This run uses the IHP SG13G2 PDK with a modified .lib file. The gates' delay, capacitance and power values were changed, so the results differ from those of the original IHP SG13G2. The other PDK files (.lef, .gds, wire RC) are unchanged.

<file path="src/rtl/ps2_keymap_decoder.sv">
// PS/2 keyboard receiver and key-map decoder.
// Receives device-to-host PS/2 frames, validates start/parity/stop, aborts
// stalled frames, handles E0/F0 prefixes and maintains a per-key held bitmap
// against a parameter-programmable scan-code map.
//
// Ports:
//   clk          system clock
//   rst          synchronous reset, active-high
//   PS2C, PS2D   asynchronous PS/2 clock and data lines
//   key_state    bit i high while key i is held
//   key_press    one-cycle pulse when key_state[i] rises
//   key_release  one-cycle pulse when key_state[i] falls
//   code_valid   one-cycle pulse for every decoded non-prefix byte
//   code         scan code, qualified by code_valid
//   code_break   F0 prefix preceded code
//   code_ext     E0 prefix preceded code
//   frame_err    one-cycle pulse on parity, stop or timeout error
//
// Receiver states:
//   state    | meaning
//   S_IDLE   | waiting for a start bit (0)
//   S_DATA   | shifting 8 data bits, LSB first
//   S_PARITY | sampling the odd-parity bit
//   S_STOP   | sampling the stop bit, accepting or rejecting the byte
module ps2_keymap_decoder #(
    parameter int CLK_DIV     = 4,
    parameter int FILTER_LEN  = 8,
    parameter int TIMEOUT_CYC = 200000,
    parameter int NUM_KEYS    = 21,
    parameter logic [NUM_KEYS*8-1:0] KEYMAP = 168'h3A31322A21221A3B33342B231B1C3C352C2D241D15
) (
    input  logic                clk,
    input  logic                rst,
    input  logic                PS2C,
    input  logic                PS2D,
    output logic [NUM_KEYS-1:0] key_state,
    output logic [NUM_KEYS-1:0] key_press,
    output logic [NUM_KEYS-1:0] key_release,
    output logic                code_valid,
    output logic [7:0]          code,
    output logic                code_break,
    output logic                code_ext,
    output logic                frame_err
);

    localparam int DW = (CLK_DIV > 1) ? $clog2(CLK_DIV) : 1;
    localparam int FW = $clog2(FILTER_LEN);
    localparam int TW = (TIMEOUT_CYC > 1) ? $clog2(TIMEOUT_CYC) : 1;

    typedef enum logic [1:0] {S_IDLE, S_DATA, S_PARITY, S_STOP} state_t;

    // Line index 0 = PS2C, 1 = PS2D throughout.
    logic [1:0]    sync_a, sync_b, filt;
    logic [FW-1:0] fcnt [2];
    logic          filt_c_d;
    logic [DW-1:0] div_cnt;
    logic          tick;
    logic          bit_evt, bit_val;

    state_t        state, state_nxt;
    logic [2:0]    bit_cnt;
    logic [7:0]    shreg;
    logic          par_ok;
    logic [TW-1:0] to_cnt;
    logic          timeout, accept, frame_bad;
    logic          brk, ext;

    always_ff @(posedge clk) begin
        if (rst) begin
            sync_a <= 2'b11;
            sync_b <= 2'b11;
        end else begin
            sync_a <= {PS2D, PS2C};
            sync_b <= sync_a;
        end
    end

    assign tick = (div_cnt == '0);

    always_ff @(posedge clk) begin
        if (rst)       div_cnt <= '0;
        else if (tick) div_cnt <= DW'(CLK_DIV - 1);
        else           div_cnt <= div_cnt - 1'b1;
    end

    // fcnt counts consecutive samples that disagree with the filtered level;
    // the FILTER_LEN-th disagreeing sample flips the level.
    always_ff @(posedge clk) begin
        if (rst) begin
            filt    <= 2'b11;
            fcnt[0] <= '0;
            fcnt[1] <= '0;
        end else if (tick) begin
            for (int j = 0; j < 2; j++) begin
                if (sync_b[j] == filt[j]) begin
                    fcnt[j] <= '0;
                end else if (fcnt[j] == FW'(FILTER_LEN - 1)) begin
                    filt[j] <= sync_b[j];
                    fcnt[j] <= '0;
                end else begin
                    fcnt[j] <= fcnt[j] + 1'b1;
                end
            end
        end
    end

    always_ff @(posedge clk) begin
        if (rst) filt_c_d <= 1'b1;
        else     filt_c_d <= filt[0];
    end

    assign bit_evt = filt_c_d & ~filt[0];
    assign bit_val = filt[1];

    always_ff @(posedge clk) begin
        if (rst) state <= S_IDLE;
        else     state <= state_nxt;
    end

    always_comb begin
        state_nxt = state;
        accept    = 1'b0;
        frame_bad = 1'b0;
        timeout   = (state != S_IDLE) && !bit_evt && (to_cnt == '0);
        if (timeout) begin
            state_nxt = S_IDLE;
        end else if (bit_evt) begin
            case (state)
                S_IDLE:   if (!bit_val) state_nxt = S_DATA;
                S_DATA:   if (bit_cnt == 3'd7) state_nxt = S_PARITY;
                S_PARITY: state_nxt = S_STOP;
                S_STOP: begin
                    state_nxt = S_IDLE;
                    if (bit_val && par_ok) accept    = 1'b1;
                    else                   frame_bad = 1'b1;
                end
                default:  state_nxt = S_IDLE;
            endcase
        end
    end

    always_ff @(posedge clk) begin
        if (rst) begin
            bit_cnt <= '0;
            shreg   <= '0;
            par_ok  <= 1'b0;
        end else if (bit_evt) begin
            case (state)
                S_IDLE:   bit_cnt <= '0;
                S_DATA: begin
                    shreg   <= {bit_val, shreg[7:1]};
                    bit_cnt <= bit_cnt + 1'b1;
                end
                S_PARITY: par_ok <= ^{shreg, bit_val};
                default:  ;
            endcase
        end
    end

    // Reloaded on every bit event and while idle, so it only expires
    // TIMEOUT_CYC cycles after the last bit of an unfinished frame.
    always_ff @(posedge clk) begin
        if (rst)                              to_cnt <= '0;
        else if (bit_evt || state == S_IDLE)  to_cnt <= TW'(TIMEOUT_CYC - 1);
        else if (to_cnt != '0)                to_cnt <= to_cnt - 1'b1;
    end

    always_ff @(posedge clk) begin
        if (rst) begin
            key_state   <= '0;
            key_press   <= '0;
            key_release <= '0;
            code_valid  <= 1'b0;
            code        <= '0;
            code_break  <= 1'b0;
            code_ext    <= 1'b0;
            frame_err   <= 1'b0;
            brk         <= 1'b0;
            ext         <= 1'b0;
        end else begin
            key_press   <= '0;
            key_release <= '0;
            code_valid  <= 1'b0;
            frame_err   <= 1'b0;
            if (timeout || frame_bad) begin
                frame_err <= 1'b1;
                brk       <= 1'b0;
                ext       <= 1'b0;
            end else if (accept) begin
                if (shreg == 8'hE0) begin
                    ext <= 1'b1;
                end else if (shreg == 8'hF0) begin
                    brk <= 1'b1;
                end else begin
                    code_valid <= 1'b1;
                    code       <= shreg;
                    code_break <= brk;
                    code_ext   <= ext;
                    brk        <= 1'b0;
                    ext        <= 1'b0;
                    if (shreg == 8'h00 || shreg == 8'hFF) begin
                        // Keyboard overrun: release everything at once.
                        key_state   <= '0;
                        key_release <= key_state;
                    end else if (!ext) begin
                        // Duplicate map entries all follow the same code.
                        for (int i = 0; i < NUM_KEYS; i++) begin
                            if (KEYMAP[8*i +: 8] == shreg) begin
                                if (brk) begin
                                    key_state[i]   <= 1'b0;
                                    key_release[i] <= key_state[i];
                                end else begin
                                    key_state[i] <= 1'b1;
                                    key_press[i] <= ~key_state[i];
                                end
                            end
                        end
                    end
                end
            end
        end
    end

endmodule

</file>
<file path="config.mk">
export PLATFORM = ihp-sg13g2
export DESIGN_NAME = ps2_keymap_decoder
export DESIGN_NICKNAME = d
export VERILOG_FILES = /design/src/rtl/ps2_keymap_decoder.sv
export SDC_FILE = /design/constraint.sdc
export NUM_CORES = 1
export LEC_CHECK = 0
export BUFFER_PORTS_ARGS = -buffer_cell sg13g2_buf_2
export CORE_UTILIZATION = 50
export CTS_CLUSTER_DIAMETER = 60
export DETAILED_ROUTE_END_ITERATION = 12
export LIB_FILES = /design/modified/sg13g2_stdcell_typ_1p20V_25C.lib
export PLACE_DENSITY = 0.72
export SLEW_MARGIN = 40
export SYNTH_ARGS = -nofsm -noshare
export SYNTH_HDL_FRONTEND = slang
export SYNTH_SLANG_ARGS = --single-unit
</file>
<file path="constraint.sdc">
create_clock -name clk -period 3.3 [get_ports clk]
set_input_delay 0 -clock clk [delete_from_list [all_inputs] [get_ports clk]]
set_output_delay 0 -clock clk [all_outputs]
set_load 0.02 [all_outputs]
</file>
<file path="ihp-sg13g2_excerpts/config.mk">
# Excerpt of ihp-sg13g2/config.mk
# A value set with ?= is a default, which the design's own settings replace.
export DONT_USE_CELLS += \
sg13g2_lgcp_1 \
sg13g2_sighold \
sg13g2_slgcp_1 \
sg13g2_dfrbp_2
export IO_PLACER_V ?= Metal2
export IO_PLACER_H ?= Metal3
export CORE_MARGIN ?= 17.5
export PLACE_DENSITY ?= 0.65
export MIN_ROUTING_LAYER    ?= Metal2
export MAX_ROUTING_LAYER    ?= Metal5
</file>
<file path="ihp-sg13g2_excerpts/tech.lef">
# Excerpt of ihp-sg13g2/lef/sg13g2_tech.lef
LAYER Metal1
  TYPE ROUTING ;
  DIRECTION HORIZONTAL ;
  PITCH 0.42 ;
  WIDTH 0.16 ;
END Metal1
LAYER Metal2
  TYPE ROUTING ;
  DIRECTION VERTICAL ;
  PITCH 0.48 ;
  WIDTH 0.20 ;
END Metal2
LAYER Metal3
  TYPE ROUTING ;
  DIRECTION HORIZONTAL ;
  PITCH 0.42 ;
  WIDTH 0.20 ;
END Metal3
LAYER Metal4
  TYPE ROUTING ;
  DIRECTION VERTICAL ;
  PITCH 0.48 ;
  WIDTH 0.20 ;
END Metal4
LAYER Metal5
  TYPE ROUTING ;
  DIRECTION HORIZONTAL ;
  PITCH 0.42 ;
  WIDTH 0.20 ;
END Metal5
# Excerpt of ihp-sg13g2/lef/sg13g2_stdcell.lef
SITE CoreSite
  CLASS CORE ;
  SIZE 0.48 BY 3.78 ;
END CoreSite
</file>
<file path="ihp-sg13g2_excerpts/setRC.tcl">
# Excerpt of ihp-sg13g2/setRC.tcl
# Resistance in kohm and capacitance in pF, per um of wire. Final timing uses extracted values instead.
set_layer_rc -layer Metal2 -resistance 2.53519E-03 -capacitance 1.69121E-04
set_layer_rc -layer Metal3 -resistance 1.54329E-03 -capacitance 1.82832E-04
set_layer_rc -layer Metal4 -resistance 6.31424E-04 -capacitance 1.66454E-04
set_layer_rc -layer Metal5 -resistance 6.84051E-04 -capacitance 8.57431E-05
set_wire_rc -signal -resistance 2.07259E-03 -capacitance 1.73072E-04
set_wire_rc -clock -resistance 2.48603E-03 -capacitance 1.44812E-04
</file>
<file path="ihp-sg13g2_excerpts/modified/cells.lib">
/* modified .lib (not the original values) */
/* Excerpt of the modified library that the flow read. Cells: for some kinds of gate, the type with
   the most instances after synthesis of the first run. It also covers part of the worst setup path
   after layout of the first run. Some of that path's arcs have their delay table, with only the
   index points near the path's slews and loads. Further tables are examples, with their first few
   index points only. Everything else is left out. */
/* /design/modified/sg13g2_stdcell_typ_1p20V_25C.lib (modified) */
library (sg13g2_stdcell_typ_1p20V_25C) {
  delay_model : table_lookup;
  capacitive_load_unit (1,pf);
  leakage_power_unit : "1pW";
  time_unit : "1ns";
  voltage_unit : "1V";
  input_threshold_pct_fall : 50;
  input_threshold_pct_rise : 50;
  nom_voltage : 1.2;
  output_threshold_pct_fall : 50;
  output_threshold_pct_rise : 50;
  slew_lower_threshold_pct_fall : 20;
  slew_lower_threshold_pct_rise : 20;
  slew_upper_threshold_pct_fall : 80;
  slew_upper_threshold_pct_rise : 80;
  power_lut_template (POWER_7x7ds1) {
    variable_1 : input_transition_time;
    variable_2 : total_output_net_capacitance;
  }
  lu_table_template (TIMING_DELAY_7x7ds1) {
    variable_1 : input_net_transition;
    variable_2 : total_output_net_capacitance;
  }
  power_lut_template (passive_POWER_7x1ds1) {
    variable_1 : input_transition_time;
  }
  cell (sg13g2_a21oi_1) {
    area : 9.072;
    cell_leakage_power : 56.0937;
    pin (Y) {
      direction : "output";
      function : "!((A1*A2)+B1)";
      timing () {
        related_pin : "A1";
        timing_sense : negative_unate;
        timing_type : combinational;
        cell_rise (TIMING_DELAY_7x7ds1) {
          index_1 ("0.0186, 0.0966");
          index_2 ("0.001, 0.0234");
          values ( \
            "0.045972, 0.175129", \
            "0.0711948, 0.206939" \
          );
        }
      }
      internal_power () {
        related_pin : "B1";
        rise_power (POWER_7x7ds1) {
          index_1 ("0.0186, 0.0966");
          index_2 ("0.001, 0.0234");
          values ( \
            "0.00163154, 0.00195706", \
            "0.00158829, 0.00177601" \
          );
        }
      }
    }
    pin (A1) {
      direction : "input";
      capacitance : 0.0030742;
    }
    pin (A2) {
      direction : "input";
      capacitance : 0.00311048;
    }
    pin (B1) {
      direction : "input";
      capacitance : 0.00293586;
    }
  }
  cell (sg13g2_and3_1) {
    area : 12.7008;
    cell_leakage_power : 64.5313;
    pin (X) {
      direction : "output";
      function : "(A*B*C)";
      timing () {
        related_pin : "B";
        timing_sense : positive_unate;
        timing_type : combinational;
        cell_rise (TIMING_DELAY_7x7ds1) {
          index_1 ("0.0186, 0.0966");
          index_2 ("0.001, 0.0234");
          values ( \
            "0.0901854, 0.158861", \
            "0.118101, 0.187432" \
          );
        }
      }
    }
    pin (A) {
      direction : "input";
      capacitance : 0.00190179;
    }
    pin (B) {
      direction : "input";
      capacitance : 0.00188581;
    }
    pin (C) {
      direction : "input";
      capacitance : 0.00189186;
    }
  }
  cell (sg13g2_buf_1) {
    area : 7.2576;
    cell_leakage_power : 79.4282;
    pin (X) {
      direction : "output";
      function : "A";
      timing () {
        related_pin : "A";
        timing_sense : positive_unate;
        timing_type : combinational;
        cell_rise (TIMING_DELAY_7x7ds1) {
          index_1 ("0.174, 0.3294");
          index_2 ("0.0234, 0.039, 0.0648");
          values ( \
            "0.215182, 0.270072, 0.360712", \
            "0.255407, 0.310194, 0.400424" \
          );
        }
      }
    }
    pin (A) {
      direction : "input";
      capacitance : 0.00208232;
    }
  }
  cell (sg13g2_dfrbpq_1) {
    area : 48.9888;
    cell_leakage_power : 433.939;
    pin (Q) {
      direction : "output";
      function : "IQ";
      timing () {
        related_pin : "CLK";
        timing_sense : non_unate;
        timing_type : rising_edge;
        cell_fall (TIMING_DELAY_7x7ds1) {
          index_1 ("0.0186, 0.0966, 0.174");
          index_2 ("0.001, 0.0234");
          values ( \
            "0.206742, 0.280218", \
            "0.257138, 0.330783", \
            "0.291017, 0.364623" \
          );
        }
      }
    }
    pin (CLK) {
      direction : "input";
      capacitance : 0.00288047;
      internal_power () {
        rise_power (passive_POWER_7x1ds1) {
          index_1 ("0.0186, 0.0966");
          values ( \
            "0.013919, 0.0134322" \
          );
        }
      }
    }
    pin (D) {
      direction : "input";
      capacitance : 0.0014764;
    }
    pin (RESET_B) {
      direction : "input";
      capacitance : 0.00529013;
    }
    ff (IQ,IQN) {
      clear : "RESET_B'";
      clocked_on : "CLK";
      next_state : "D";
    }
  }
  cell (sg13g2_inv_1) {
    area : 5.4432;
    cell_leakage_power : 29.6115;
    pin (Y) {
      direction : "output";
      function : "!(A)";
      timing () {
        related_pin : "A";
        timing_sense : negative_unate;
        timing_type : combinational;
        cell_rise (TIMING_DELAY_7x7ds1) {
          index_1 ("0.0186, 0.0966");
          index_2 ("0.001, 0.0234, 0.039");
          values ( \
            "0.0197421, 0.081501, 0.123012", \
            "0.0382401, 0.122284, 0.165448" \
          );
        }
      }
    }
    pin (A) {
      direction : "input";
      capacitance : 0.00263805;
    }
  }
  cell (sg13g2_nand2_1) {
    area : 7.2576;
    cell_leakage_power : 35.7481;
    pin (Y) {
      direction : "output";
      function : "!(A*B)";
      internal_power () {
        related_pin : "B";
        rise_power (POWER_7x7ds1) {
          index_1 ("0.0186, 0.0966");
          index_2 ("0.001, 0.0234");
          values ( \
            "0.00166879, 0.00179501", \
            "0.00153828, 0.00167855" \
          );
        }
      }
    }
    pin (A) {
      direction : "input";
      capacitance : 0.00225103;
    }
    pin (B) {
      direction : "input";
      capacitance : 0.00232293;
    }
  }
  cell (sg13g2_nand4_1) {
    area : 10.8864;
    pin (Y) {
      direction : "output";
      function : "!(A*B*C*D)";
      timing () {
        related_pin : "C";
        timing_sense : negative_unate;
        timing_type : combinational;
        cell_fall (TIMING_DELAY_7x7ds1) {
          index_1 ("0.174, 0.3294");
          index_2 ("0.001, 0.0234, 0.039, 0.0648");
          values ( \
            "0.128901, 0.328829, 0.458627, 0.671702", \
            "0.156699, 0.377991, 0.511934, 0.726907" \
          );
        }
      }
    }
    pin (A) {
      direction : "input";
      capacitance : 0.0022394;
    }
    pin (B) {
      direction : "input";
      capacitance : 0.00234807;
    }
    pin (C) {
      direction : "input";
      capacitance : 0.00236267;
    }
    pin (D) {
      direction : "input";
      capacitance : 0.00233949;
    }
  }
  cell (sg13g2_nor2b_1) {
    area : 9.072;
    pin (Y) {
      direction : "output";
      function : "!(A+!B_N)";
      timing () {
        related_pin : "A";
        timing_sense : negative_unate;
        timing_type : combinational;
        cell_rise (TIMING_DELAY_7x7ds1) {
          index_1 ("0.0186, 0.0966");
          index_2 ("0.0234, 0.039");
          values ( \
            "0.139513, 0.214352", \
            "0.168789, 0.243724" \
          );
        }
      }
    }
    pin (A) {
      direction : "input";
      capacitance : 0.00222184;
    }
    pin (B_N) {
      direction : "input";
      capacitance : 0.00172211;
    }
  }
  cell (sg13g2_nor2b_2) {
    area : 12.7008;
    pin (Y) {
      direction : "output";
      function : "!(A+!B_N)";
      timing () {
        related_pin : "B_N";
        timing_sense : positive_unate;
        timing_type : combinational;
        cell_rise (TIMING_DELAY_7x7ds1) {
          index_1 ("0.0966, 0.174");
          index_2 ("0.001, 0.0468, 0.078");
          values ( \
            "0.0967647, 0.209265, 0.284034", \
            "0.117719, 0.230878, 0.305618" \
          );
        }
      }
    }
    pin (A) {
      direction : "input";
      capacitance : 0.00431045;
    }
    pin (B_N) {
      direction : "input";
      capacitance : 0.00203716;
    }
  }
  cell (sg13g2_nor3_1) {
    area : 9.072;
    cell_leakage_power : 42.7878;
    pin (Y) {
      direction : "output";
      function : "!(A+B+C)";
    }
    pin (A) {
      direction : "input";
      capacitance : 0.00228834;
    }
    pin (B) {
      direction : "input";
      capacitance : 0.00229692;
    }
    pin (C) {
      direction : "input";
      capacitance : 0.00220306;
    }
  }
  cell (sg13g2_o21ai_1) {
    area : 9.072;
    cell_leakage_power : 65.8528;
    pin (Y) {
      direction : "output";
      function : "!((A1+A2)*B1)";
      timing () {
        related_pin : "A1";
        timing_sense : negative_unate;
        timing_type : combinational;
        cell_rise (TIMING_DELAY_7x7ds1) {
          index_1 ("0.0186, 0.0966");
          index_2 ("0.001, 0.0234");
          values ( \
            "0.0528048, 0.176665", \
            "0.0753252, 0.202265" \
          );
        }
      }
    }
    pin (A1) {
      direction : "input";
      capacitance : 0.00256238;
    }
    pin (A2) {
      direction : "input";
      capacitance : 0.00253886;
    }
    pin (B1) {
      direction : "input";
      capacitance : 0.00243932;
    }
  }
  cell (sg13g2_or2_1) {
    area : 9.072;
    cell_leakage_power : 79.2775;
    pin (X) {
      direction : "output";
      function : "(A+B)";
      timing () {
        related_pin : "A";
        timing_sense : positive_unate;
        timing_type : combinational;
        cell_rise (TIMING_DELAY_7x7ds1) {
          index_1 ("0.0186, 0.0966");
          index_2 ("0.001, 0.0234, 0.039");
          values ( \
            "0.0450934, 0.0978728, 0.132619", \
            "0.0748243, 0.128022, 0.162811" \
          );
        }
      }
    }
    pin (A) {
      direction : "input";
      capacitance : 0.00246875;
    }
    pin (B) {
      direction : "input";
      capacitance : 0.00229712;
    }
  }
  cell (sg13g2_tiehi) {
    area : 7.2576;
    cell_leakage_power : 52.2595;
    pin (L_HI) {
      direction : "output";
      function : "1";
    }
  }
  cell (sg13g2_xnor2_1) {
    area : 14.5152;
    cell_leakage_power : 122.703;
    pin (Y) {
      direction : "output";
      function : "!(A^B)";
      timing () {
        related_pin : "A";
        timing_sense : non_unate;
        timing_type : combinational;
        cell_rise (TIMING_DELAY_7x7ds1) {
          index_1 ("0.0186, 0.0966");
          index_2 ("0.001, 0.0234, 0.039");
          values ( \
            "0.0500444, 0.171502, 0.254239", \
            "0.0753828, 0.201096, 0.284169" \
          );
        }
      }
    }
    pin (A) {
      direction : "input";
      capacitance : 0.00567801;
    }
    pin (B) {
      direction : "input";
      capacitance : 0.00513919;
    }
  }
}
</file>
The following results are with the modified .lib, not the original.
== Word level (Yosys, flattened, before mapping) ==
Memory sizes are Yosys's and may differ from the RTL's.
Index checks and enable logic that the tools add are counted.
Widths: inputs -> output; s select.

* Reductions and logical operators: 93
* $add $sub $neg: 5
* Equal/unequal tests: 36
* Bitwise gates (word level): 56
* Muxes and demuxes: 124

{| class="wikitable"
|+ Operators with widths
! kind !! count
|-
| $reduce_or 9->1 || 21
|-
| $eq 6x8->1 const A || 16
|-
| $reduce_and 6->1 || 21
|-
| $mux 1 || 107
|-
| $mux 21 || 4
|-
| $not 1->1 || 49
|-
| $reduce_bool 2->1 || 24
|-
| $eq 5x8->1 const A || 5
|-
| $mux 18 || 2
|-
| $eq 8x8->1 const B || 3
|-
| $logic_not 18->1 || 1
|-
| $mux 3 || 6
|-
| $reduce_bool 18->1 || 1
|-
| $sub 18x1->18 const B || 1
|-
| $reduce_and 2->1 || 5
|-
| $add 3x1->3 const B || 3
|-
| $eq 3x3->1 const B || 3
|-
| $reduce_and 3->1 || 3
|-
| $reduce_xor 9->1 || 1
|-
| $logic_not 8->1 || 1
|-
| $pmux 2 s4 || 1
|-
| $mux 2 || 3
|-
| $ne 2x2->1 const B || 3
|-
| $or 1x1->1 || 6
|-
| other kinds (15) || 24
|}

* Register bits: 118
* Word-level logic and storage cells: 377
* Memories kept: 1
* Input bits: 4
* RAM bits: 6

{| class="wikitable"
|+ Memories
! memory !! words !! bits a word !! read ports !! clocked after memory_dff !! write ports !! line !! source
|-
| fcnt || 2 || 3 || 2 || 0 || 2 || 54 || <nowiki>logic [FW-1:0] fcnt [2];</nowiki>
|}

== Logic depth before layout (Yosys ltp) ==
Gate-level depths: netlist of the first run.

* Word-level depth: 9
* Gate-level depth with buffers: 8

== Least setup slack after synthesis of the first run ==
OpenSTA, ideal clock, no wires.

* Path type: reg2reg
* From: reg filt[0]
* To: reg key_release[17]
* Arrival: 1.123 ns
* Buffers on the path: 4
* Cell stages (with the launch flop): 9
* Library setup time: 0.158 ns
* Clock period less this slack: 1.281 ns
* Path slack: 2.019 ns
* Data required time: 3.142 ns
* Path through: dfrbpq_1 -> nor2b_1 -> buf_4 -> nand4_1 -> buf_4 -> nor4_2 -> buf_4 -> buf_8 -> and3_1

* Longest elaborated chain between the ends: 8
* Elaborated cells on any way between the ends: 12
* Classes of those cells: mux: 4; bitwise: 3; reduce/logical: 5

{| class="wikitable"
|+ RTL lines
! item !! line !! source
|-
| start: declaration || 53 || <nowiki>logic [1:0] sync_a, sync_b, filt;</nowiki>
|-
| start signal: indexed assignment || 98 || <nowiki>filt[j] <= sync_b[j];</nowiki>
|-
| $not 1->1 (*) || 112 || <nowiki>assign bit_evt = filt_c_d & ~filt[0];</nowiki>
|-
| $and 1x1->1 (*) || 112 ||
|-
| $logic_not 1->1 || 124 || <nowiki>timeout = (state != S_IDLE) && !bit_evt && (to_cnt == '0);</nowiki>
|-
| $logic_and 1x1->1 (2 in a row) || 124 ||
|-
| $mux 1 || 125 || <nowiki>if (timeout) begin</nowiki>
|-
| $logic_or 1x1->1 / $not 1->1 (equally long branches) || - ||
|-
| $reduce_or 5->1 (no source line) (*) || - ||
|-
| end signal: assignment || 204 || <nowiki>key_release <= key_state;</nowiki>
|-
| end signal: indexed assignment || 211 || <nowiki>key_release[i] <= key_state[i];</nowiki>
|-
| end: declaration || 38 || <nowiki>output logic [NUM_KEYS-1:0] key_release,</nowiki>
|}

Every way passes the cells marked *; elsewhere a longest branch is shown, timed or not.
A chain may end at the register's enable or synchronous reset.

== Worst setup path after layout of the first run ==
* From: reg filt[0]
* To: reg key_release[7]

Same word-level chain as after synthesis.

== Cells and area after synthesis of the first run, for the excerpt's cell types ==
{| class="wikitable"
|+ Cells by type
! library cell !! count !! area (um^2)
|-
| dfrbpq_1 || 124 || 6074.6
|-
| a21oi_1 || 70 || 635.0
|-
| nand2_1 || 59 || 428.2
|-
| nor3_1 || 46 || 417.3
|-
| o21ai_1 || 38 || 344.7
|-
| and3_1 || 29 || 368.3
|-
| buf_1 || 24 || 174.2
|-
| inv_1 || 17 || 92.5
|-
| or2_1 || 16 || 145.2
|-
| nor2b_1 || 10 || 90.7
|-
| xnor2_1 || 9 || 130.6
|-
| nand4_1 || 4 || 43.5
|-
| nor2b_2 || 1 || 12.7
|-
| tiehi || 1 || 7.3
|-
| other types (21) || 157 || 1743.6
|-
| all cells || 605 || 10708.6
|}

== Cell delays on the worst setup path of the routed design of the first run ==
With extracted wires. A load is pins plus wire; the timer also models wire resistance, so a delay can differ from the table's value at that load.

* Path type: reg2reg
* Clock arrival at the launching flip-flop: 0.4584 ns

{| class="wikitable"
|+ Arcs
! library cell !! arc !! transitions !! input wire delay (ns) !! slew at the input (ns) !! output load (pF) !! arc delay (ns) !! output arrival (ns)
|-
| dfrbpq_1 || CLK->Q || rise->fall || 0.0000 || 0.0291 || 0.0200 || 0.2759 || 0.7343
|-
| nor2b_1 || A->Y || fall->rise || 0.0001 || 0.0927 || 0.0257 || 0.1783 || 0.9127
|-
| nand4_1 || C->Y || rise->fall || 0.0003 || 0.1866 || 0.0261 || 0.3549 || 1.2680
|-
| nor4_2 || B->Y || fall->rise || 0.0005 || 0.3274 || 0.0350 || 0.3250 || 1.5935
|-
| buf_1 || A->X || rise->rise || 0.0005 || 0.2937 || 0.0313 || 0.2737 || 1.8677
|-
| nor2b_2 || B_N->Y || rise->rise || 0.0006 || 0.1696 || 0.0126 || 0.1451 || 2.0134
|-
| and3_1 || B->X || rise->rise || 0.0001 || 0.0606 || 0.0046 || 0.1163 || 2.1298
|}

* Arrival: 2.1299 ns
* Data required time: 3.5997 ns
* Path slack: 1.4698 ns

The following results are with the modified .lib, not the original.
==> impl_summary.txt, run 1 <==
----------------------------------------------------
[Final layout]
  Share of final-layout standard cells stronger than drive strength 1 ... around 17%
  End-of-flow core utilization ... 64.9%
  Layout overhead on the synthesized area ... 27.1%
  Filler-free cell count of the finished design ... ~850
  Count of antenna diodes in the layout ... 0
  Number of nets in the layout ... 848
  Total non-filler cell area in the finished layout ... 0.0136 mm2
  Commonest non-fill, non-tap cells in the layout ... dfrbpq_1, tiehi, buf_2, a21oi_1, nand2_1

[STA]
  Max-fanout violation count ... 1
  Setup TNS Final ... 0 ps
  Hold_ws ... approximately 190 ps
  Worst-margin pin slew ... roughly 350 ps
  Clock tree skew after final layout ... roughly 12 ps
  Number of failing hold endpoints at the final stage ... 0
  Setup repair after global routing missed its margin ... false
  Tcrit/Tclk final ... 55.5%
  Achievable Freq ... 546 MHz
  Smallest setup slack after layout ... about 1500 ps
  Final Setup Violations ... 0
  Min cycle time layout ... around 1800 ps
  Slew HR ... a little under nine tenths
  Max-slew violation count ... 0

[Drt]
  Detailed-route DRC error count ... 0
  WL final ... 20,100 um
  Vias ... between 4,000 and 5,000
  Post-DR wirelength/cell ... 23.7 um
  First-pass iteration count of the detailed router ... 4
  Average via count per standard cell ... ~5.7
  Initial detailed-routing violation count ... between 300 and 400
  Routed Antenna Nets ... 0

[Die]
  Row count ... 38
  Die Height ... ~180 um
  Area of the placeable core ... around 0.021 mm2
  Die span in x ... roughly 180 um
  Die area ... 0.0329 mm2
  Starting utilization of the core area ... approximately 51%
  # Taps ... 0
  Count of pins on the block boundary ... between 70 and 80

[Worst setup path]
  Max Fanout on Critical Path ... 8
  Number of gates on the worst path with buffers counted ... 6
  Worst setup startpoint ... filt[0]$_SDFFE_PP1P_
  Worst flop-to-flop path endpoint ... key_release[7]$_SDFF_PP0_
  Chain of cells forming the critical path ... nor2b_1 -> nand4_1 -> nor4_2 -> buf_1 -> nor2b_2 -> and3_1
  Type of element capturing the critical path ... flop
  Required time of the critical path ... roughly 3600 ps
  Minimum setup slack among reg-to-reg paths ... roughly 1500 ps
  Buffers plus inverters on the worst setup path ... 1
  Source of the worst register-to-register timing path ... filt[0]$_SDFFE_PP1P_
  Timing endpoint of the critical path ... key_release[7]$_SDFF_PP0_
  Stage delay of the slowest cell on the critical path ... around 350 ps
  Kind of cell adding the most delay to the critical path ... simple AND/OR/NAND/NOR gates
  Startpoint types ... flop
  Worst path slowest cell ... nand4_1
  Data arrival time of the critical path ... 2130 ps
  Kind of critical path ... reg -> reg
  R2R depth ... 6

[Power and ir drop]
  Internal Power ... between 3 and 4 mW
  Power Dens Cells ... about 330 mW/mm2
  Combinational share of power ... about 1.1%
  Total power of the final layout ... about 4.5 mW
  Net Switching ... between 500 and 600 uW
  Leakage power figure ... ~460 nW
  Proportion of power drawn by flip-flops and latches ... ~57%
  Worst voltage drop across the vdd grid ... around 3.4 mV
  Switching part of the total power ... around an eighth
  Share of total power in the clock network ... between 40% and 50%

[Logic synthesis]
  Total standard cell area after synthesis ... 0.0107 mm2
  Average footprint of a synthesized cell ... between 15 and 20 um2
  Instance count of the mapped netlist ... ~610
  Part of the Yosys area used for sequential elements ... ~57%
  Yosys warning total ... 1
  Flops & latches, synth ... roughly 120
  Number of distinct standard cells referenced by the synthesized netlist ... 35
  Synth Flop Type ... dfrbpq_1

[Clocking]
  Worst skew pair latency ... approximately 460 ps
  Number of H-tree branching levels ... 5
  TritonCTS buffer count ... about 50
  Clk sink count ... ~120
  CTS max path bufs ... 3
  TritonCTS clock tree ... built
  Post CTS Setup Buffer Count ... 0
  Hold Buf Count CTS ... 3
  CTS Root Cell ... buf_8
  Clock-pin slew on the worst setup and hold paths ... 30 ps
  # resized after CTS ... 0

[Place]
  Final GP Congestion ... 0.513
  Post-DP HPWL ... 14,800 um
  Placed cell count ... between 700 and 800
  Total cell area at the placement stage ... ~0.012 mm2
  Dpl ws ... between 1000 and 1500 ps
  Number of port buffers ... 78

[Min path]
  Hold/Removal Path Class ... in -> reg

[Status]
  Run status ... finished with violations
  Violations in the final reports ... max-fanout violations

[Global route]
  GR Overflow Total ... 0
  Overall track demand over capacity in global routing ... between 8 and 9%
  Number of antenna violations at the first check in global routing ... 0
  Number of global-route vias before repair ... 4,715
  Maximum number of pins on one net before global-route repair ... 17
  First-pass GRT wire length ... 31,800 um

[Job]
  Maxcap violations ... 0

----------------------------------------------------
==> area by class of cell <==
cell class              count  area [um2]
clock buffers              49        1500
clock inverters             4        21.8
fillers                  1027        7350
inverters                  18        99.8
multi-input cells         414        4020
flip-flops and latches    124        6070
tie cells                 124         900
repair buffers            113         989
==> worst register-to-register path, stage delays in order (launching register included) <==
cell and delay, ps:
dfrbpq_1 280, nor2b_1 180, nand4_1 360, nor4_2 330, buf_1 270, nor2b_2 150
and3_1 120
==> layer usage <==
| metal | wire length [um] | GRT usage [%] | vias up |
|---|---|---|---|
| Metal3 | 7870 | 11.2 | 130 |
| Metal2 | 11400 | 23.3 | 2167 |
| Metal4 | 848 | 0.232 | 0 |
| Metal5 | 0 | 0 | - |
| Metal1 | - | - | 2543 |
==> kinds of logic after synthesis <==
kind of cell              after synthesis  synth area share (%)
and+or+nand+nor                       275                  24.4
AOI/OAI and AO/OA                     126                  11.4
DFF                                   124                  56.7
buffers and inverters                  66                  5.69
xor gates and xnor gates               13                  1.76
other                                   1                0.0678
==> flip-flops by register name (all words and copies together) (netlist names), 2 cells and up <==
signal and flops:
sync_a 2, key_state 21, bit_cnt 3, shreg 8
code 8, filt 2, key_press 21, state 2
fcnt 6, to_cnt 18, sync_b 2, div_cnt 2
key_release 21
==> power by group through the flow <==
stage	logic (mW)	registers, mW	clock network [mW]
floorplan	0.0363	2.59	0
global placement	0.0435	2.59	0
detailed placement	0.0450	2.59	0
CTS	0.0470	2.56	1.87
global route	0.0578	2.56	1.95
finish	0.0495	2.56	1.85
==> cell usage after synthesis, types with 3 or more instances <==
cell	number	share of area [%]
nor3_1	46	3.9
and2_1	7	0.59
xnor2_1	9	1.2
nand3b_1	7	0.83
a21o_1	10	1.2
nand2_1	59	4.0
o21ai_1	38	3.2
a21oi_1	70	5.9
nand4_1	4	0.41
nand3_1	14	1.2
nor4_1	12	1.2
nand2_2	3	0.30
or4_1	7	0.95
inv_1	17	0.86
and3_1	29	3.4
or2_1	16	1.4
buf_1	24	1.6
nor2_1	38	2.6
buf_2	9	0.76
dfrbpq_1	124	57
xor2_1	4	0.54
nor4_2	4	0.81
nand2b_1	12	1.0
nor3_2	3	0.46
nor2b_1	10	0.85
buf_4	11	1.5
a221oi_1	7	0.95
buf_8	4	0.88
==> worst min-delay path by stage <==
stage	start	end	depth (start not counted)
finish	PS2C	sync_a[0]$_SDFF_PP1_	3
global route	PS2C	sync_a[0]$_SDFF_PP1_	3
CTS	PS2C	sync_a[0]$_SDFF_PP1_	3
detailed placement	PS2C	sync_a[0]$_SDFF_PP1_	2
global placement	PS2C	sync_a[0]$_SDFF_PP1_	2
floorplan	PS2C	sync_a[0]$_SDFF_PP1_	1
Note: power is estimated with default switching activity, not from simulation.
==> run 2: changes to the inputs <==
- ABC_AREA: default -> 1
- PLACE_DENSITY: 0.72 -> 0.75
- clock period: 3.3 -> 1.5 ns (I/O delays scaled with it)
The following results are with the modified .lib, not the original.
==> impl_summary.txt, run 2 <==
----------------------------------------------------
[Status]
  Run status ... finished with violations
  Violations in the final reports ... max-fanout violations

[Clocking]
  Clock-pin slew on the worst setup and hold paths ... 30 ps (about the same)
  Clk sink count ... 124 (unchanged)
  Number of H-tree branching levels ... 5 (unchanged)
  CTS max path bufs ... 3 (unchanged)
  TritonCTS clock tree ... built
  CTS Root Cell ... buf_8
  Worst skew pair latency ... 470 ps (about the same)
  TritonCTS buffer count ... 49 (unchanged)

[Drt]
  Vias ... 5,237 (+8.2%)
  Detailed-route DRC error count ... 0 (unchanged)
  WL final ... 21,000 um (+4.6%)
  Post-DR wirelength/cell ... 21.8 um (-8.0%)
  Average via count per standard cell ... 5.44 (-4.8%)
  First-pass iteration count of the detailed router ... 5 (+1)
  Routed Antenna Nets ... 0 (unchanged)
  Initial detailed-routing violation count ... 400 (+14%)

[Die]
  Die Height ... 184 um (+1.2%)
  # Taps ... 0 (unchanged)
  Die span in x ... 184 um (+1.2%)
  Starting utilization of the core area ... 51.8% (+0.74 points)
  Die area ... 0.0337 mm2 (+2.5%)
  Area of the placeable core ... 0.0213 mm2 (+1.6%)
  Row count ... 38 (unchanged)
  Count of pins on the block boundary ... 79 (unchanged)

[Global route]
  GR Overflow Total ... 0 (unchanged)
  Number of global-route vias before repair ... 5,232 (+11%)
  Maximum number of pins on one net before global-route repair ... 17 (unchanged)
  Overall track demand over capacity in global routing ... 8.45% (+0.13 points)
  First-pass GRT wire length ... 33,400 um (+5.0%)
  Number of antenna violations at the first check in global routing ... 0 (unchanged)

[Logic synthesis]
  Synth Flop Type ... dfrbpq_1
  Fraction of post-synthesis cell area in the top cell type by area ... 55.0% (-1.7 points)
  Instance count of the mapped netlist ... 676 (+12%)
  Flops & latches, synth ... 124 (unchanged)
  Total standard cell area after synthesis ... 0.0110 mm2 (+3.1%)
  Top cell types by occurrence after synthesis ... nor2_1, dfrbpq_1, a21oi_1, inv_1, nor3_1
  Dominant cell type by area after synthesis ... dfrbpq_1
  Biggest area contributors in the synthesized netlist ... dfrbpq_1, nor2_1, a21oi_1, nor3_1, o21ai_1
  Number of distinct standard cells referenced by the synthesized netlist ... 28 (-20%)
  Most frequent cell after synthesis ... nor2_1
  Part of the Yosys area used for sequential elements ... 55.0% (-1.7 points)
  Average footprint of a synthesized cell ... 16.3 um2 (-7.7%)
  Yosys warning total ... 1 (unchanged)

[Power and ir drop]
  Power Dens Cells ... 689 mW/mm2 (+110%)
  Internal Power ... 8.54 mW (+120%)
  Share of total power in the clock network ... 41.3% (about the same)
  Combinational share of power ... 1.3% (+0.2 points)
  Switching part of the total power ... 13.4% (+0.063 points)
  Worst voltage drop across the vdd grid ... 6.60 mV (+94%)
  Proportion of power drawn by flip-flops and latches ... 57.4% (about the same)
  Leakage power figure ... 442 nW (-3.3%)
  Net Switching ... 1.32 mW (+120%)

[Worst setup path]
  Type of element capturing the critical path ... flop
  Startpoint types ... flop
  Worst path slowest cell ... dfrbpq_1
  Chain of cells forming the critical path ... nor2b_2 -> nand3_1 -> nor3_2 -> nand2b_1 -> nor2_2 -> buf_8 -> buf_2 -> nand2_1 -> o21ai_1 -> nor2_1
  Data arrival time of the critical path ... 1750 ps (-380 ps)
  Max Fanout on Critical Path ... 7 (-1)
  Buffers plus inverters on the worst setup path ... 2 (+1)
  Kind of cell adding the most delay to the critical path ... simple AND/OR/NAND/NOR gates
  Kind of critical path ... reg -> reg
  Required time of the critical path ... 1810 ps (-1790 ps)
  Stage delay of the slowest cell on the critical path ... 220 ps (-130 ps)

[Place]
  Final GP Congestion ... 0.477 (-7.1%)
  Total cell area at the placement stage ... 0.0125 mm2 (+4.3%)
  Placed cell count ... 897 (+14%)
  Number of port buffers ... 78 (unchanged)
  Post-DP HPWL ... 15,600 um (+5.0%)

[Final layout]
  Filler-free cell count of the finished design ... 962 (+14%)
  Commonest non-fill, non-tap cells in the layout ... nor2_1, tiehi, dfrbpq_1, buf_2, a21oi_1
  Most common cell after layout, fill and taps aside ... nor2_1
  Biggest registers after layout ... key_press x21, key_release x21, key_state x21
  Number of nets in the layout ... 964 (+14%)
  Total non-filler cell area in the finished layout ... 0.0143 mm2 (+5.2%)
  Share of final-layout standard cells stronger than drive strength 1 ... 18.1% (+1.5 points)
  Count of antenna diodes in the layout ... 0 (unchanged)
  Layout overhead on the synthesized area ... 29.6%

[Job]
  Maxcap violations ... 0 (unchanged)

[STA]
  Setup repair after global routing missed its margin ... true
  Max-slew violation count ... 0 (unchanged)
  Final Setup Violations ... 0 (unchanged)
  Max-fanout violation count ... 1 (unchanged)
  Min cycle time layout ... 1440 ps (-393 ps)
  Clock tree skew after final layout ... 15.1 ps (+2.73 ps)
  Achievable Freq ... 696 MHz (+27%)
  Worst-margin pin slew ... 230 ps (-123 ps)
  Number of failing hold endpoints at the final stage ... 0 (unchanged)
  Tcrit/Tclk final ... 95.8% (+40 points)
  Slew HR ... 90.8% (+4.9 points)

[Min path]
  Hold/Removal Path Class ... reg -> reg

----------------------------------------------------
-- run 2: cell count changes in the layout (fill, tap and decap cells not counted), moves of 10 or more --
cell      delta
nor2_1      +88
inv_1       +36
and3_1      -29
nand3_1     +26
nand2_1     -25
buf_1       +17
or2_1       -16
a21oi_1     -12
nor4_1      -12
nand2b_1    +11
a21o_1      -10
buf_2       +10
-- run 2: worst paths after layout --
check,start,endpoint,slack [ps],cells after the start
setup / recovery,filt_c_d$_SDFF_PP1_,key_state[11]$_SDFFE_PP0P_,60,10
hold reg to reg,div_cnt[0]$_SDFF_PP0_,div_cnt[0]$_SDFF_PP0_,330,1
setup reg to reg,filt_c_d$_SDFF_PP1_,key_state[11]$_SDFFE_PP0P_,60,10
hold / removal,div_cnt[0]$_SDFF_PP0_,div_cnt[0]$_SDFF_PP0_,330,1
-- run 2: worst register-to-register path: stages (launching register included) --
cell and delay (ps):
dfrbpq_1 220, nor2b_2 110, nand3_1 170, nor3_2 140, nand2b_1 100, nor2_2 110, buf_8 140, buf_2 110
nand2_1 70, o21ai_1 80, nor2_1 30
-- run 2: stage by stage --
| stage | utilization [%] | power (mW) | hold slack, ps | TNS [ps] | worst slack, ps |
|---|---|---|---|---|---|
| 2_1_floorplan | - | 5.80 | 105 | 0 | 201 |
| 3_3_place_gp | 58.9 | 5.82 | 186 | 0 | 78.3 |
| 3_5_place_dp | 58.9 | 5.83 | 186 | 0 | 36.4 |
| 4_1_cts | 66.4 | 9.89 | 332 | 0 | 21.7 |
| 5_1_grt | 67.2 | 10.1 | 341 | -1050 | -51.4 |
| 6_report | 67.2 | 9.86 | 331 | 0 | 62.5 |
-- run 2: timing repair --
action,4_1_cts,5_1_grt
setup buffers,0,7
hold endpoints to repair,23,0
resized for setup,0,26
hold buffers,5,0
endpoints found under the setup margin,0,63
-- run 2: power by group through the flow --
| stage | clock network [mW] | logic [mW] | registers, mW |
|---|---|---|---|
| after floorplan | 0 | 0.0905 | 5.71 |
| after global placement | 0 | 0.111 | 5.71 |
| after detailed placement | 0 | 0.115 | 5.71 |
| after CTS | 4.10 | 0.123 | 5.66 |
| after global routing | 4.30 | 0.152 | 5.66 |
| final | 4.07 | 0.130 | 5.66 |
-- run 2: metal layers --
layer,up-vias,track usage [%],routed length (um)
Metal2,2317,22.6,11900
Metal5,-,0,0
Metal4,0,0.0797,749
Metal1,2750,-,-
Metal3,170,12.2,8370
-- run 2: cell families after synthesis --
family / after synthesis / synth area share [%]
compound gates: 107 / 8.84
xor+xnor: 19 / 2.50
buf+inv: 102 / 8.77
flops: 124 / 55.0
other cells: 1 / 0.0657
simple gates: 323 / 24.8
-- run 2: final cells by class --
class                   count  area (um2)
clock inverters             4        21.8
inverters                  58         328
clock buffers              49        1500
fillers                  1032        6990
multi-input cells         449        4010
flip-flops and latches    124        6080
repair buffers            154        1460
tie cells                 124         900
==> run 3: changes to the inputs <==
- BUFFER_PORTS_ARGS: -buffer_cell sg13g2_buf_2 -> -buffer_cell sg13g2_buf_4
- CORE_MARGIN: default -> 25
The following results are with the modified .lib, not the original.
==> impl_summary.txt, run 3 (synthesized netlist as in run 2, its figures left out) <==
----------------------------------------------------
[Drt]
  Initial detailed-routing violation count ... 410 (+2.5%)
  Detailed-route DRC error count ... 0 (unchanged)
  First-pass iteration count of the detailed router ... 4 (-1)
  WL final ... 21,800 um (+3.6%)
  Post-DR wirelength/cell ... 22.5 um (+3.1%)
  Vias ... 5,256 (+0.36%)
  Routed Antenna Nets ... 0 (unchanged)
  Wl on Metal2 ... 12,000 um (+0.74%)
  Average via count per standard cell ... 5.44 (-0.16%)
  Routed wl Metal3 ... 8930 um (+6.7%)
  Routed length on Metal4 ... 813 um (+8.5%)

[Clocking]
  Worst skew pair latency ... 470 ps (about the same)
  TritonCTS buffer count ... 49 (unchanged)
  CTS max path bufs ... 3 (unchanged)
  CTS Root Cell ... buf_8
  Clock-pin slew on the worst setup and hold paths ... 30 ps (about the same)
  TritonCTS clock tree ... built
  Clk sink count ... 124 (unchanged)
  Number of H-tree branching levels ... 5 (unchanged)

[STA]
  Slew HR ... 88.2% (-2.6 points)
  Hold_ws ... 329 ps (-1.56 ps)
  Min cycle time layout ... 1430 ps (-3.45 ps)
  Number of failing hold endpoints at the final stage ... 0 (unchanged)
  Achievable Freq ... 697 MHz (+0.24%)
  Worst-margin pin slew ... 296 ps (+66.3 ps)
  Clock tree skew after final layout ... 15.9 ps (+0.787 ps)
  Smallest setup slack after layout ... 65.9 ps (+3.45 ps)
  Setup TNS Final ... 0 ps (unchanged)
  Max-fanout violation count ... 1 (unchanged)
  Final Setup Violations ... 0 (unchanged)
  Max-slew violation count ... 0 (unchanged)
  Tcrit/Tclk final ... 95.6% (-0.23 points)

[Worst setup path]
  Required time of the critical path ... 1790 ps (-20 ps)
  Buffers plus inverters on the worst setup path ... 1 (-1)
  Kind of cell adding the most delay to the critical path ... simple AND/OR/NAND/NOR gates
  Data arrival time of the critical path ... 1720 ps (-30 ps)
  Kind of critical path ... reg -> reg
  Worst path most repeated cell ... nor2_2
  Stage delay of the slowest cell on the critical path ... 270 ps (+50 ps)
  Type of element capturing the critical path ... flop
  Worst path slowest cell ... dfrbpq_2
  Chain of cells forming the critical path ... nor2_2 -> nand3_1 -> o21ai_1 -> nor2_2 -> nor2_2 -> buf_8 -> nand3_1 -> nor3_2
  Startpoint types ... flop
  Max Fanout on Critical Path ... 8 (+1)

[Die]
  Area of the placeable core ... 0.0212 mm2 (-0.32%)
  Row count ... 38 (unchanged)
  Count of pins on the block boundary ... 79 (unchanged)
  Die Height ... 199 um (+8.2%)
  Die span in x ... 199 um (+8.2%)
  Starting utilization of the core area ... 52.0% (+0.17 points)
  # Taps ... 0 (unchanged)
  Die area ... 0.0394 mm2 (+17%)

[Final layout]
  End-of-flow core utilization ... 69.9% (+2.7 points)
  Biggest registers after layout ... key_press x21, key_release x21, key_state x21
  Commonest non-fill, non-tap cells in the layout ... nor2_1, tiehi, dfrbpq_1, buf_4, a21oi_1
  Filler-free cell count of the finished design ... 967 (+0.52%)
  Share of final-layout standard cells stronger than drive strength 1 ... 19.2% (+1.1 points)
  Most common cell after layout, fill and taps aside ... nor2_1
  Number of nets in the layout ... 969 (+0.52%)
  Total non-filler cell area in the finished layout ... 0.0148 mm2 (+3.7%)
  Count of antenna diodes in the layout ... 0 (unchanged)
  Count of filler cells inserted in the layout ... 945 (-8.4%)
  Layout overhead on the synthesized area ... 34.5%

[Place]
  Post-DP HPWL ... 16,100 um (+3.2%)
  Total cell area at the placement stage ... 0.0130 mm2 (+3.4%)
  Dpl ws ... -5.99 ps (-42.4 ps)
  Placed cell count ... 893 (-0.45%)
  Number of port buffers ... 78 (unchanged)
  Final GP Congestion ... 0.560 (+17%)

[Power and ir drop]
  Leakage power figure ... 423 nW (-4.4%)
  Worst voltage drop across the vdd grid ... 7.41 mV (+12%)
  Power Dens Cells ... 664 mW/mm2 (-3.6%)
  Total power of the final layout ... 9.86 mW (about the same)

[Global route]
  Number of global-route vias before repair ... 5,300 (+1.3%)
  Maximum number of pins on one net before global-route repair ... 17 (unchanged)
  First-pass GRT wire length ... 34,700 um (+3.9%)
  Number of antenna violations at the first check in global routing ... 0 (unchanged)
  GR Overflow Total ... 0 (unchanged)
  Overall track demand over capacity in global routing ... 7.49% (-0.96 points)

[Status]
  Run status ... finished with violations
  Violations in the final reports ... max-fanout violations

[Job]
  Maxcap violations ... 0 (unchanged)

[Min path]
  Hold/Removal Path Class ... reg -> reg

----------------------------------------------------
run 3: cell count changes in the layout (fill, tap and decap cells not counted), moves of 3 or more:
cell / before / now
buf_4: 6 / 83
buf_2: 88 / 12
nor3_1: 47 / 41
nor3_2: 2 / 8
buf_1: 49 / 52
run 3: timing repair:
item,CTS,global route
pin swaps,1,10
gates resized for setup,1,36
setup endpoints to repair,3,73
endpoints found under the hold margin,44,0
setup buffers,3,14
hold buffers,5,0
cloned,0,0
run 3: per-layer routing:
metal   track usage (%)  share of wire [%]
Metal2             19.9                 55
Metal3             10.9                 41
Metal4           0.0788                3.7
Metal5                0               0.20
run 3: layout make-up:
| class | instances | area [um2] | area share, % |
|---|---|---|---|
| timing repair buffer | 159 | 1940 | 13.1 |
| multi-input combinational | 449 | 4070 | 27.4 |
| sequential | 124 | 6080 | 41.0 |
| inverter | 58 | 334 | 2.25 |
| clock buffer | 49 | 1500 | 10.1 |
| clock inverter | 4 | 21.8 | 0.147 |
| tie | 124 | 900 | 6.06 |
run 3: worst min-delay path: stages (launching register included):
cell and delay, ps:
dfrbpq_1 220, nor2_1 40, inv_1 30
run 3: worst paths after layout:
check | start | endpoint | slack (ps) | cells after the start
worst max-delay path | shreg[2]$_SDFFE_PP0P_ | key_release[14]$_SDFF_PP0_ | 70 | 8
worst max register to register | shreg[2]$_SDFFE_PP0P_ | key_release[14]$_SDFF_PP0_ | 70 | 8
worst min-delay path | sync_a[0]$_SDFF_PP1_ | sync_b[0]$_SDFF_PP1_ | 330 | 2
worst min register to register | sync_a[0]$_SDFF_PP1_ | sync_b[0]$_SDFF_PP1_ | 330 | 2
run 3: power breakdown:
part           total (mW)  internal (mW)  switching, mW
Sequential           5.66           5.65         0.0120
Clock                4.07           2.85           1.22
Combinational       0.130         0.0351         0.0950
Total                9.86           8.54           1.33
